===== config.mk =====
export PLATFORM = asap7
export DESIGN_NAME = mem_arbiter
export DESIGN_NICKNAME = d
export VERILOG_FILES = /design/src/rtl/mem_arbiter.sv
export SDC_FILE = /design/constraint.sdc
export NUM_CORES = 1
export LEC_CHECK = 0
export BUFFER_PORTS_ARGS = -buffer_cell BUFx4_ASAP7_75t_R
export CAP_MARGIN = 25
export CELL_PAD_IN_SITES_DETAIL_PLACEMENT = 0
export CELL_PAD_IN_SITES_GLOBAL_PLACEMENT = 1
export CORE_UTILIZATION = 21
export CORNER = TC
export CTS_CLUSTER_SIZE = 12
export DETAILED_ROUTE_END_ITERATION = 12
export PLACE_DENSITY = 0.81
export SLEW_MARGIN = 20
export SYNTH_ARGS = -nofsm -noshare
export SYNTH_HDL_FRONTEND = slang
export SYNTH_SLANG_ARGS = --single-unit

===== constraint.sdc =====
# times in ps, capacitances in fF
create_clock -name clk_i -period 190 [get_ports clk_i]
set_clock_uncertainty 15 [all_clocks]
set_input_delay 28.5 -clock clk_i [delete_from_list [all_inputs] [get_ports clk_i]]
set_output_delay 28.5 -clock clk_i [all_outputs]
set_load 2 [all_outputs]

===== src/rtl/mem_arbiter.sv =====
// mem_arbiter
//   Arbitrates the single-ported VeriRISC memory between the CPU sequence
//   controller and a DMA/loader port. Requests are granted round-robin with
//   a one-cycle grant per beat; DMA bursts are capped at MAX_BURST beats so
//   the CPU fetch path always gets a turn. Read data returns one cycle after
//   the granted read beat, routed to whichever requester issued it.
//
// Ports
//   clk_i, rst_i                  clock, synchronous active-high reset
//   cpu_req_i/wr_i/addr_i/wdata_i CPU request (held until cpu_gnt_o)
//   cpu_gnt_o                     CPU beat accepted this cycle
//   cpu_rdata_o, cpu_rvalid_o     CPU read return (rdata is 0 when not valid)
//   dma_req_i/wr_i/addr_i/wdata_i DMA request (held until dma_gnt_o)
//   dma_last_i                    current DMA beat is the last of its burst
//   dma_gnt_o                     DMA beat accepted this cycle
//   dma_rdata_o, dma_rvalid_o     DMA read return (rdata is 0 when not valid)
//   mem_rd_o, mem_wr_o            memory strobes (never both high)
//   mem_addr_o, mem_wdata_o       memory address / write data
//   mem_rdata_i                   memory read data, valid the cycle after mem_rd_o
//
// State  | Meaning
// -------+-------------------------------------------------------------
// IDLE   | no grant; pick next requester (round-robin on a tie)
// CPU    | single CPU beat granted, then back to IDLE
// DMA    | DMA beat granted; stays for up to MAX_BURST consecutive beats

module mem_arbiter #(
    parameter int AWIDTH    = 5,
    parameter int DWIDTH    = 8,
    parameter int MAX_BURST = 4
) (
    input  logic              clk_i,
    input  logic              rst_i,

    input  logic              cpu_req_i,
    input  logic              cpu_wr_i,
    input  logic [AWIDTH-1:0] cpu_addr_i,
    input  logic [DWIDTH-1:0] cpu_wdata_i,
    output logic              cpu_gnt_o,
    output logic [DWIDTH-1:0] cpu_rdata_o,
    output logic              cpu_rvalid_o,

    input  logic              dma_req_i,
    input  logic              dma_wr_i,
    input  logic [AWIDTH-1:0] dma_addr_i,
    input  logic [DWIDTH-1:0] dma_wdata_i,
    input  logic              dma_last_i,
    output logic              dma_gnt_o,
    output logic [DWIDTH-1:0] dma_rdata_o,
    output logic              dma_rvalid_o,

    output logic              mem_rd_o,
    output logic              mem_wr_o,
    output logic [AWIDTH-1:0] mem_addr_o,
    output logic [DWIDTH-1:0] mem_wdata_o,
    input  logic [DWIDTH-1:0] mem_rdata_i
);

    typedef enum logic [1:0] {
        S_IDLE = 2'd0,
        S_CPU  = 2'd1,
        S_DMA  = 2'd2
    } state_t;

    // Keep the beat counter at least one bit wide so MAX_BURST=1 still elaborates.
    localparam int              BW        = (MAX_BURST > 1) ? $clog2(MAX_BURST) : 1;
    localparam logic [BW-1:0]   LAST_BEAT = BW'(MAX_BURST - 1);

    state_t        state_q, state_d;
    logic          last_dma_q, last_dma_d;
    logic [BW-1:0] beat_cnt_q, beat_cnt_d;
    logic [1:0]    rd_owner_q, rd_owner_d;   // [0] CPU read pending, [1] DMA read pending

    always_ff @(posedge clk_i) begin
        if (rst_i) begin
            state_q    <= S_IDLE;
            last_dma_q <= 1'b1;              // CPU wins the first tie after reset
            beat_cnt_q <= '0;
            rd_owner_q <= 2'b00;
        end else begin
            state_q    <= state_d;
            last_dma_q <= last_dma_d;
            beat_cnt_q <= beat_cnt_d;
            rd_owner_q <= rd_owner_d;
        end
    end

    always_comb begin
        state_d     = state_q;
        last_dma_d  = last_dma_q;
        beat_cnt_d  = beat_cnt_q;
        rd_owner_d  = 2'b00;
        cpu_gnt_o   = 1'b0;
        dma_gnt_o   = 1'b0;
        mem_rd_o    = 1'b0;
        mem_wr_o    = 1'b0;
        mem_addr_o  = '0;
        mem_wdata_o = '0;

        case (state_q)
            S_IDLE: begin
                beat_cnt_d = '0;
                if (cpu_req_i && dma_req_i) begin
                    state_d = last_dma_q ? S_CPU : S_DMA;
                end else if (cpu_req_i) begin
                    state_d = S_CPU;
                end else if (dma_req_i) begin
                    state_d = S_DMA;
                end
            end

            S_CPU: begin
                state_d = S_IDLE;
                // A request withdrawn after selection is simply not granted.
                if (cpu_req_i) begin
                    cpu_gnt_o     = 1'b1;
                    mem_rd_o      = !cpu_wr_i;
                    mem_wr_o      = cpu_wr_i;
                    mem_addr_o    = cpu_addr_i;
                    mem_wdata_o   = cpu_wdata_i;
                    last_dma_d    = 1'b0;
                    rd_owner_d[0] = !cpu_wr_i;
                end
            end

            S_DMA: begin
                if (dma_req_i) begin
                    dma_gnt_o     = 1'b1;
                    mem_rd_o      = !dma_wr_i;
                    mem_wr_o      = dma_wr_i;
                    mem_addr_o    = dma_addr_i;
                    mem_wdata_o   = dma_wdata_i;
                    last_dma_d    = 1'b1;
                    rd_owner_d[1] = !dma_wr_i;
                    if (!dma_last_i && (beat_cnt_q != LAST_BEAT)) begin
                        state_d    = S_DMA;
                        beat_cnt_d = beat_cnt_q + 1'b1;
                    end else begin
                        state_d    = S_IDLE;
                        beat_cnt_d = '0;
                    end
                end else begin
                    // DMA withdrew its request mid-burst: no beat, burst ends.
                    state_d    = S_IDLE;
                    beat_cnt_d = '0;
                end
            end

            default: begin
                state_d    = S_IDLE;
                beat_cnt_d = '0;
            end
        endcase
    end

    assign cpu_rvalid_o = rd_owner_q[0];
    assign dma_rvalid_o = rd_owner_q[1];
    assign cpu_rdata_o  = rd_owner_q[0] ? mem_rdata_i : '0;
    assign dma_rdata_o  = rd_owner_q[1] ? mem_rdata_i : '0;

endmodule


==> flow_summary.ini, run 1 <==
[global_route]
m4_usage = 0.0554
grt_pass1_vias = 1147
grt-ovfl-total = 0
top_usage_layer = M3
grt_pass1_wl_um = 579
grt_max_degree = 10
grt_util_m2 = 0.113
grt_usage = 0.0654
m3_usage = 0.133

[outcome]
status = finished, violations left
violations = setup timing

[clocking]
htreeDepth = 1
clock_path_buffers = 2
path_clk_slew_ps = 15
clk_latency_ps = 37
clockRootBuffer = BUFx2
cts.sinks = 7
cts_buffers = 3
tritoncts = built

[drt]
ant_nets = 0
dr.pass1.iters = 2
vias = 1070
drt-initial-drc-count = 10
viasPerCell = 4.95
drc = 0
routedWlPerCell_um = 1.72
finalWirelength_um = 371

[yosys]
synth_commonest_cells = AND2x2, AO22x2, DFFHQNx1, INVx1, AO22x1
ys_warn_count = 1
synth.most_common_cell = AND2x2
yosysUniqueCellTypes = 21
syn_nets = 112
synth_area_um2 = 8.85
synth_seq_area_share = 0.231
synthFlopType = DFFHQNx1
synth_top_area_frac = 0.231
synthCells = 71
avgSynthCellArea_um2 = 0.125
yosysTopAreaCell = DFFHQNx1
ys_seq_elements = 7
ys_async_sr_fraction = 0
ys_top_cells_by_area = DFFHQNx1, AND2x2, AO22x2

[timing]
drv_slew = 0
holdWs_ps = 6.21
layout_setup_ws_ps = -59.9
relSlewSlack = 0.865
period_needed_ps = 250
rsz0062_at_grt = yes
setup_viol = 39
finalCritPeriodShare = 1.32
worst_pin_slew_ps = 43.3
finalHoldViolCount = 0
max_freq_ghz = 4.00

[final_layout]
layoutNonFillerInstCount = 216
drive_above_1_share = 0.835
area_delta_synth_final_pct = 156
finalNetCount = 212
num_antenna_cells = 0

[floorplan]
core_area_um2 = 39.9
start_util = 0.222
die_h_um = 8.49
die-area_um2 = 72.1
num_rows = 23
num_io_pins = 76
die_w_um = 8.49

[worst_setup_path]
setup.worst_path.start = state_q[0]
crit_type = reg2out
r2r-start = state_q[0]
arrival_ps = 206
cp_max_fo = 8
cp.required_ps = 147
crit_path_end_kind = output port
worst_setup_path_start_kind = register

[job]
max-cap-violations = 0

[place]
dpl.hpwl_um = 296
place_congestion = 0.564
pre_cts_slack_ps = -27.7
placedCellCount = 197
portBuffers = 75

[min_path]
hold_start = cpu_wr_i
hp-class = in2reg

[power_and_ir_drop]
ir_drop_mv = 2.16
power_per_cell_area_nw_per_um2 = 6870
leakage_nw = 33.4
totalPowerFinal_mw = 0.156
==> state kept, by name, summed over array words and instances (netlist names) <==
name	count
rd_owner_q	2
state_q	2
beat_cnt_q	2
last_dma_q	1
==> what timing repair did <==
item                                    in CTS  in global routing
cloned                                       5                  0
endpoints found under the setup margin      37                 38
resized for setup                          101                  8
setup buffers                                3                  7
pin swaps                                   35                 11
endpoints found under the hold margin        2                  0
hold buffers                                 1                  0
==> cells by family after synthesis <==
logic type	count (synthesis)	share of synthesized area
flip-flops	7	0.231
AND/OR/NAND/NOR	30	0.320
AO/OA/AOI/OAI	21	0.321
buffers and inverters	13	0.129
==> final cells by class <==
cell class                 count  area, µm²
timing repair inverter         2      0.117
sequential                     7       2.04
timing repair buffer          96       11.3
fill                         198       17.3
clock buffer                   4      0.292
tap                           46       1.34
inverter                       9      0.467
multi-input combinational     52       7.07
==> final timing paths <==
path                   end  slack, ps  depth (start not counted)
min          rd_owner_q[0]          6                          3
max reg2reg  beat_cnt_q[1]        -22                          6
min reg2reg     last_dma_q         42                          1
max          mem_addr_o[0]        -60                          5
==> power breakdown <==
part / internal, mW / switching (mW) / total [mW]
registers: 0.0456 / 0.00142 / 0.0470
clock network: 0.0211 / 0.0155 / 0.0366
logic: 0.0476 / 0.0243 / 0.0720
==> cell usage in the layout (no fill, tap or decap), types with 3 or more instances in the layout <==
| cell | synthesis | routed |
|---|---|---|
| AND2x4 | 0 | 16 |
| INVx2 | 1 | 5 |
| BUFx6f | 3 | 39 |
| BUFx3 | 0 | 13 |
| INVx1 | 7 | 5 |
| BUFx4 | 0 | 41 |
| AND3x4 | 1 | 3 |
| DFFHQNx1 | 7 | 7 |
| BUFx2 | 0 | 5 |
| AO22x2 | 9 | 15 |
==> worst max-delay path, cell delays in order, from the launching register on <==
cell and delay, ps:
DFFHQNx1 58, INVx2 12, AND3x4 32, BUFx6f 21, AO22x2 28, BUFx6f 18
==> routing by layer <==
| layer | vias to the layer above | wire length, µm |
|---|---|---|
| M7 | - | 0 |
| M6 | 0 | 0 |
| M5 | 0 | 13 |
| M4 | 13 | 66 |
| M3 | 105 | 160 |
| M2 | 499 | 130 |
| M1 | 453 | - |
==> stage by stage <==
stage                     area (µm²)  setup TNS [ps]  utilization
after global routing            22.6           -1511        0.567
after detailed placement        18.0            -426        0.451
after global placement          18.0            -383        0.451
after CTS                       21.8           -1242        0.547
final                           22.6           -1275        0.567
after floorplan                 8.85            -338            -
(Power assumes the default switching activity.)
==> run 2, diff against run 1 <==
Settings changed: ABC_AREA set to 1, CORE_UTILIZATION 21 to 24, PLACE_DENSITY 0.81 to 0.83.
==> run 2 against run 1 <==
The flow still finishes with violations (setup timing). Flip-flop and latch count unchanged. Utilization decreased by 3.3 points. First-iteration DRC count increased by 10%. Wire length decreased by 7.5%. Clock power about the same. Total power increased by 12%. Critical path depth unchanged. Cell count increased by 21%. Worst setup slack got worse by 6.3 ps. Combinational power increased by 25%. Register-to-register slack got worse by 12 ps. Count of clock-buffer cells in the layout unchanged. Critical endpoint is now mem_wr_o.
==> flow_summary.ini, run 2 <==
[outcome]
status = finished, violations left
violations = setup timing

[timing]
period_needed_ps = 256
finalHoldViolCount = 0
relSlewSlack = 0.811
drv_slew = 0
layout_setup_ws_ps = -66.2
tns_ps = -1391
max_freq_ghz = 3.90
worst_pin_slew_ps = 60.4
setup_viol = 41
rsz0062_at_grt = yes
finalCritPeriodShare = 1.35

[yosys]
ys_seq_elements = 7
synth_commonest_cells = INVx1, NOR2x1, OAI22x1
yosysTopAreaCell = OAI22x1
ys_top_cells_by_area = OAI22x1, DFFHQNx1, INVx1
avgSynthCellArea_um2 = 0.0994
synth_seq_area_share = 0.180
yosysUniqueCellTypes = 20
synthCells = 114
synth.most_common_cell = INVx1
synthFlopType = DFFHQNx1
synth_area_um2 = 11.3
syn_nets = 155
ys_warn_count = 1
ys_async_sr_fraction = 0
synth_top_area_frac = 0.193

[clocking]
path_clk_slew_ps = 15
htreeDepth = 1
clockRootBuffer = BUFx2
tritoncts = built
cts.sinks = 7
clk_latency_ps = 37
cts_buffers = 3
clock_path_buffers = 2

[final_layout]
finalNetCount = 253
biggestRegsByFlops = beat_cnt_q x2, rd_owner_q x2, state_q x2
final_cell_mix = INVx1, BUFx4, BUFx6f, BUFx4f, OAI22x1
num_antenna_cells = 0
drive_above_1_share = 0.597
final_common_cell = INVx1
area_delta_synth_final_pct = 117
n_fill_cell = 228

[worst_setup_path]
cp.required_ps = 147
crit_path_end_kind = output port
crit_type = reg2out
cp_max_fo = 7
arrival_ps = 213
worst_setup_path_start_kind = register

[power_and_ir_drop]
power_per_cell_area_nw_per_um2 = 7120
leakage_nw = 30.3
totalPowerFinal_mw = 0.175
ir_drop_mv = 1.60

[place]
place_congestion = 0.498
portBuffers = 75
dpl.hpwl_um = 270

[global_route]
grt_usage = 0.0563
grt_pass1_vias = 1286
grt_max_degree = 13
grt_pass1_wl_um = 568
grt-ovfl-total = 0

[drt]
wl_m4_um = 48
wl_m3_um = 138
finalWirelength_um = 343
viasPerCell = 4.61
ant_nets = 0
vias = 1204
routedWlPerCell_um = 1.31
drc = 0
drt-initial-drc-count = 11
maxUsedRoutingLayer = M5
dr.pass1.iters = 2
wl_m2_um = 126

[floorplan]
die_w_um = 8.87
die-area_um2 = 78.7
core_area_um2 = 45.9
num_rows = 25
die_h_um = 8.87
start_util = 0.247
num_io_pins = 76

[job]
max-cap-violations = 0

[min_path]
hp-class = in2reg
-- run 2: cell types whose count changed in the layout (fill, tap and decap cells not counted), sizes merged, moves of 2 or more --
| cell | delta |
|---|---|
| AND5 | -2 |
| OR3 | -2 |
| NAND3 | +2 |
| NAND2 | +5 |
| OR4 | -2 |
| AND3 | -3 |
| INV | +36 |
| OAI22 | +15 |
| AND2 | -16 |
| NOR2 | +20 |
| AO22 | -15 |
| AOI21 | +3 |
-- run 2: kinds of logic after synthesis --
kind of cell	share of synthesized area
buf+inv	0.237
simple gates	0.313
compound gates	0.270
flops	0.180
-- run 2: where the power goes --
| part | total (mW) | internal [mW] | leakage, nW | switching [mW] |
|---|---|---|---|---|
| logic | 0.0898 | 0.0495 | 28.5 | 0.0403 |
| registers | 0.0483 | 0.0465 | 1.60 | 0.00179 |
| clock network | 0.0366 | 0.0211 | 0.273 | 0.0155 |
| total | 0.175 | 0.117 | 30.3 | 0.0576 |
-- run 2: layout make-up --
cell class,instances,area (µm²),share of cell area
multi-input cells,57,7.49,0.305
repair buffers,96,11.0,0.447
repair inverters,1,0.0875,0.00357
well taps,50,1.46,0.0594
flip-flops and latches,7,2.06,0.0838
clock buffers,4,0.292,0.0119
inverters,46,2.17,0.0885
-- run 2: final timing paths --
path,end,startpoint,cells after the start,slack (ps)
worst max-delay path,mem_wr_o,state_q[0],5,-66
worst min-delay path,rd_owner_q[1],dma_wr_i,3,11
worst max register to register,beat_cnt_q[0],state_q[0],7,-34
worst min register to register,last_dma_q,last_dma_q,1,38
-- run 2: metrics by stage --
| step | util | hold WS [ps] | worst slack (ps) | instance area [µm²] | std cells |
|---|---|---|---|---|---|
| after floorplan | - | 7.57 | -34.6 | 11.3 | 114 |
| after global placement | 0.459 | 36.2 | -27.6 | 21.1 | 248 |
| after detailed placement | 0.459 | 36.3 | -29.2 | 21.1 | 248 |
| after CTS | 0.524 | 9.94 | -70.3 | 24.1 | 259 |
| after global routing | 0.534 | 10.5 | -72.3 | 24.5 | 261 |
| final | 0.534 | 11.1 | -66.2 | 24.5 | 261 |
-- run 2: routing by layer --
layer	up-vias	GRT usage
M1	527	-
M7	-	0
M5	0	0.0183
M4	32	0.0396
M3	83	0.101
M6	0	0
M2	562	0.118
-- run 2: critical path, stage by stage, from the launching register on --
cell      delay (ps)
DFFHQNx2          73
NAND2x2           20
NOR2x2            22
INVx4             21
OAI22x1           17
BUFx4f            22
-- run 2: timing repair --
action / CTS / global route
cloned: 3 / 1
endpoints found under the hold margin: 1 / 0
resized for setup: 77 / 11
hold buffers: 1 / 0
setup endpoints to repair: 38 / 41
pin swaps: 28 / 8
setup buffers: 3 / 4
==> run 3, diff against run 2 <==
Settings changed: CORE_UTILIZATION 24 to 25, CTS_BUF_LIST set to BUFx4_ASAP7_75t_R, PLACE_DENSITY 0.83 to 0.86.
==> run 3 against run 2 <==
Cell count down 1.1%. Largest power group unchanged. Combinational power shrank 1%. Final area decreased by 1.1%. The run still ends with setup timing unresolved. Register-to-register slack gained 9 ps. Worst setup slack worse by 8.8 ps. Fmax shrank 3.3%. Flip-flop and latch count unchanged. Wire length shrank 0.58%. Worst hold slack lost 8.0 ps.
==> flow_summary.ini, run 3 (synthesized netlist as in run 2, its figures left out) <==
[drt]
finalWirelength_um = 341
routedWlPerCell_um = 1.32
drc = 0
viasPerCell = 4.61
vias = 1190
ant_nets = 0
drt-initial-drc-count = 10
dr.pass1.iters = 2

[outcome]
violations = setup timing
status = finished, violations left

[worst_setup_path]
crit_type = reg2out
arrival_ps = 222
r2r_setup_slack_ps = -25
cp_max_fo = 7
r2r_cells = 7
crit_path_end_kind = output port
r2r-start = state_q[0]
worst_setup_path_start_kind = register
regToRegEndpoint = last_dma_q
cp.required_ps = 147

[final_layout]
area_delta_synth_final_pct = 114
finalNetCount = 252
final_common_cell = BUFx4
final_util = 0.559
n_fill_cell = 222
biggestRegsByFlops = beat_cnt_q x2, rd_owner_q x2, state_q x2
num_antenna_cells = 0
final_cell_mix = BUFx4, INVx1, BUFx6f, BUFx4f, OAI22x1
drive_above_1_share = 0.590

[global_route]
grt-ovfl-total = 0
grt_max_degree = 13
grt_usage = 0.0576
grt_pass1_vias = 1227
grt_pass1_wl_um = 563

[place]
dpl.hpwl_um = 281
place_congestion = 0.524
portBuffers = 75

[power_and_ir_drop]
power_per_cell_area_nw_per_um2 = 7870
leakage_nw = 30.0
ir_drop_mv = 2.04
totalPowerFinal_mw = 0.191

[clocking]
cts_buffers = 3
clock_path_buffers = 2
cts.sinks = 7
clk_latency_ps = 46
clockRootBuffer = BUFx4
tritoncts = built
path_clk_slew_ps = 13
htreeDepth = 1

[min_path]
whs_endpoint = rd_owner_q[1]
hp-class = in2reg
min_path_cells = 3
hold_start = dma_wr_i

[timing]
relSlewSlack = 0.872
rsz0062_at_grt = yes
worst_pin_slew_ps = 41.0
finalHoldViolCount = 0
layout_setup_ws_ps = -75.1
max_freq_ghz = 3.77
period_needed_ps = 265
setup_viol = 40
tns_ps = -1636
finalCritPeriodShare = 1.40
drv_slew = 0

[floorplan]
die_w_um = 8.73
num_rows = 24
die_h_um = 8.73
core_area_um2 = 43.4
start_util = 0.261
die-area_um2 = 76.2
num_io_pins = 76

[job]
max-cap-violations = 0
## run 3: cell types whose count changed in the layout (fill, tap and decap cells not counted), sizes merged
cell  previous run  this run
BUF            100        99
## run 3: worst max path at each step
stage | startpoint | to | slack, ps
3_3_place_gp | state_q[0] | mem_wdata_o[3] | -28
5_1_grt | state_q[0] | mem_addr_o[2] | -81
6_report | state_q[0] | mem_rd_o | -75
3_5_place_dp | state_q[0] | mem_addr_o[0] | -29
4_1_cts | state_q[0] | mem_rd_o | -80
2_1_floorplan | state_q[1] | mem_addr_o[0] | -35
## run 3: metal layers
layer  GRT usage  wire length, µm
M4        0.0316               40
M7             0                0
M2         0.121              137
M3        0.0995              131
M6             0                0
M5        0.0320               31
## run 3: area by class of cell
type	count	area (µm²)	share of cell area
Sequential cell	7	2.06	0.0847
Multi-Input combinational cell	57	7.30	0.301
Clock buffer	4	0.408	0.0168
Tap cell	48	1.40	0.0577
Timing Repair Buffer	95	10.8	0.446
Timing Repair inverter	1	0.0875	0.00361
Inverter	46	2.19	0.0901
## run 3: timing repair
item,in CTS,in global routing
pin swaps,25,10
gates resized for setup,70,9
hold buffers,1,0
setup buffers,1,4
endpoints found under the setup margin,38,41
hold endpoints to repair,2,0
gates cloned,3,1
## run 3: through the flow
stage	cell area [µm²]	instances	setup WS [ps]	hold WS, ps
final	24.3	258	-75.1	3.13
after global routing	24.3	258	-80.5	2.73
after CTS	23.5	254	-79.7	1.56
after detailed placement	21.0	245	-29.3	37.5
after global placement	21.0	245	-27.6	36.2
after floorplan	11.3	114	-34.6	7.57
## run 3: worst max-delay path, stage by stage (launching register included)
cell,delay [ps]
DFFHQNx2,72
NAND2x2,20
NOR2x2,22
INVx4,21
OAI22x1,17
BUFx4f,22
## run 3: power breakdown
| group | internal (mW) | switching (mW) |
|---|---|---|
| clock | 0.0374 | 0.0167 |
| combinational | 0.0487 | 0.0397 |
| sequential | 0.0466 | 0.00177 |
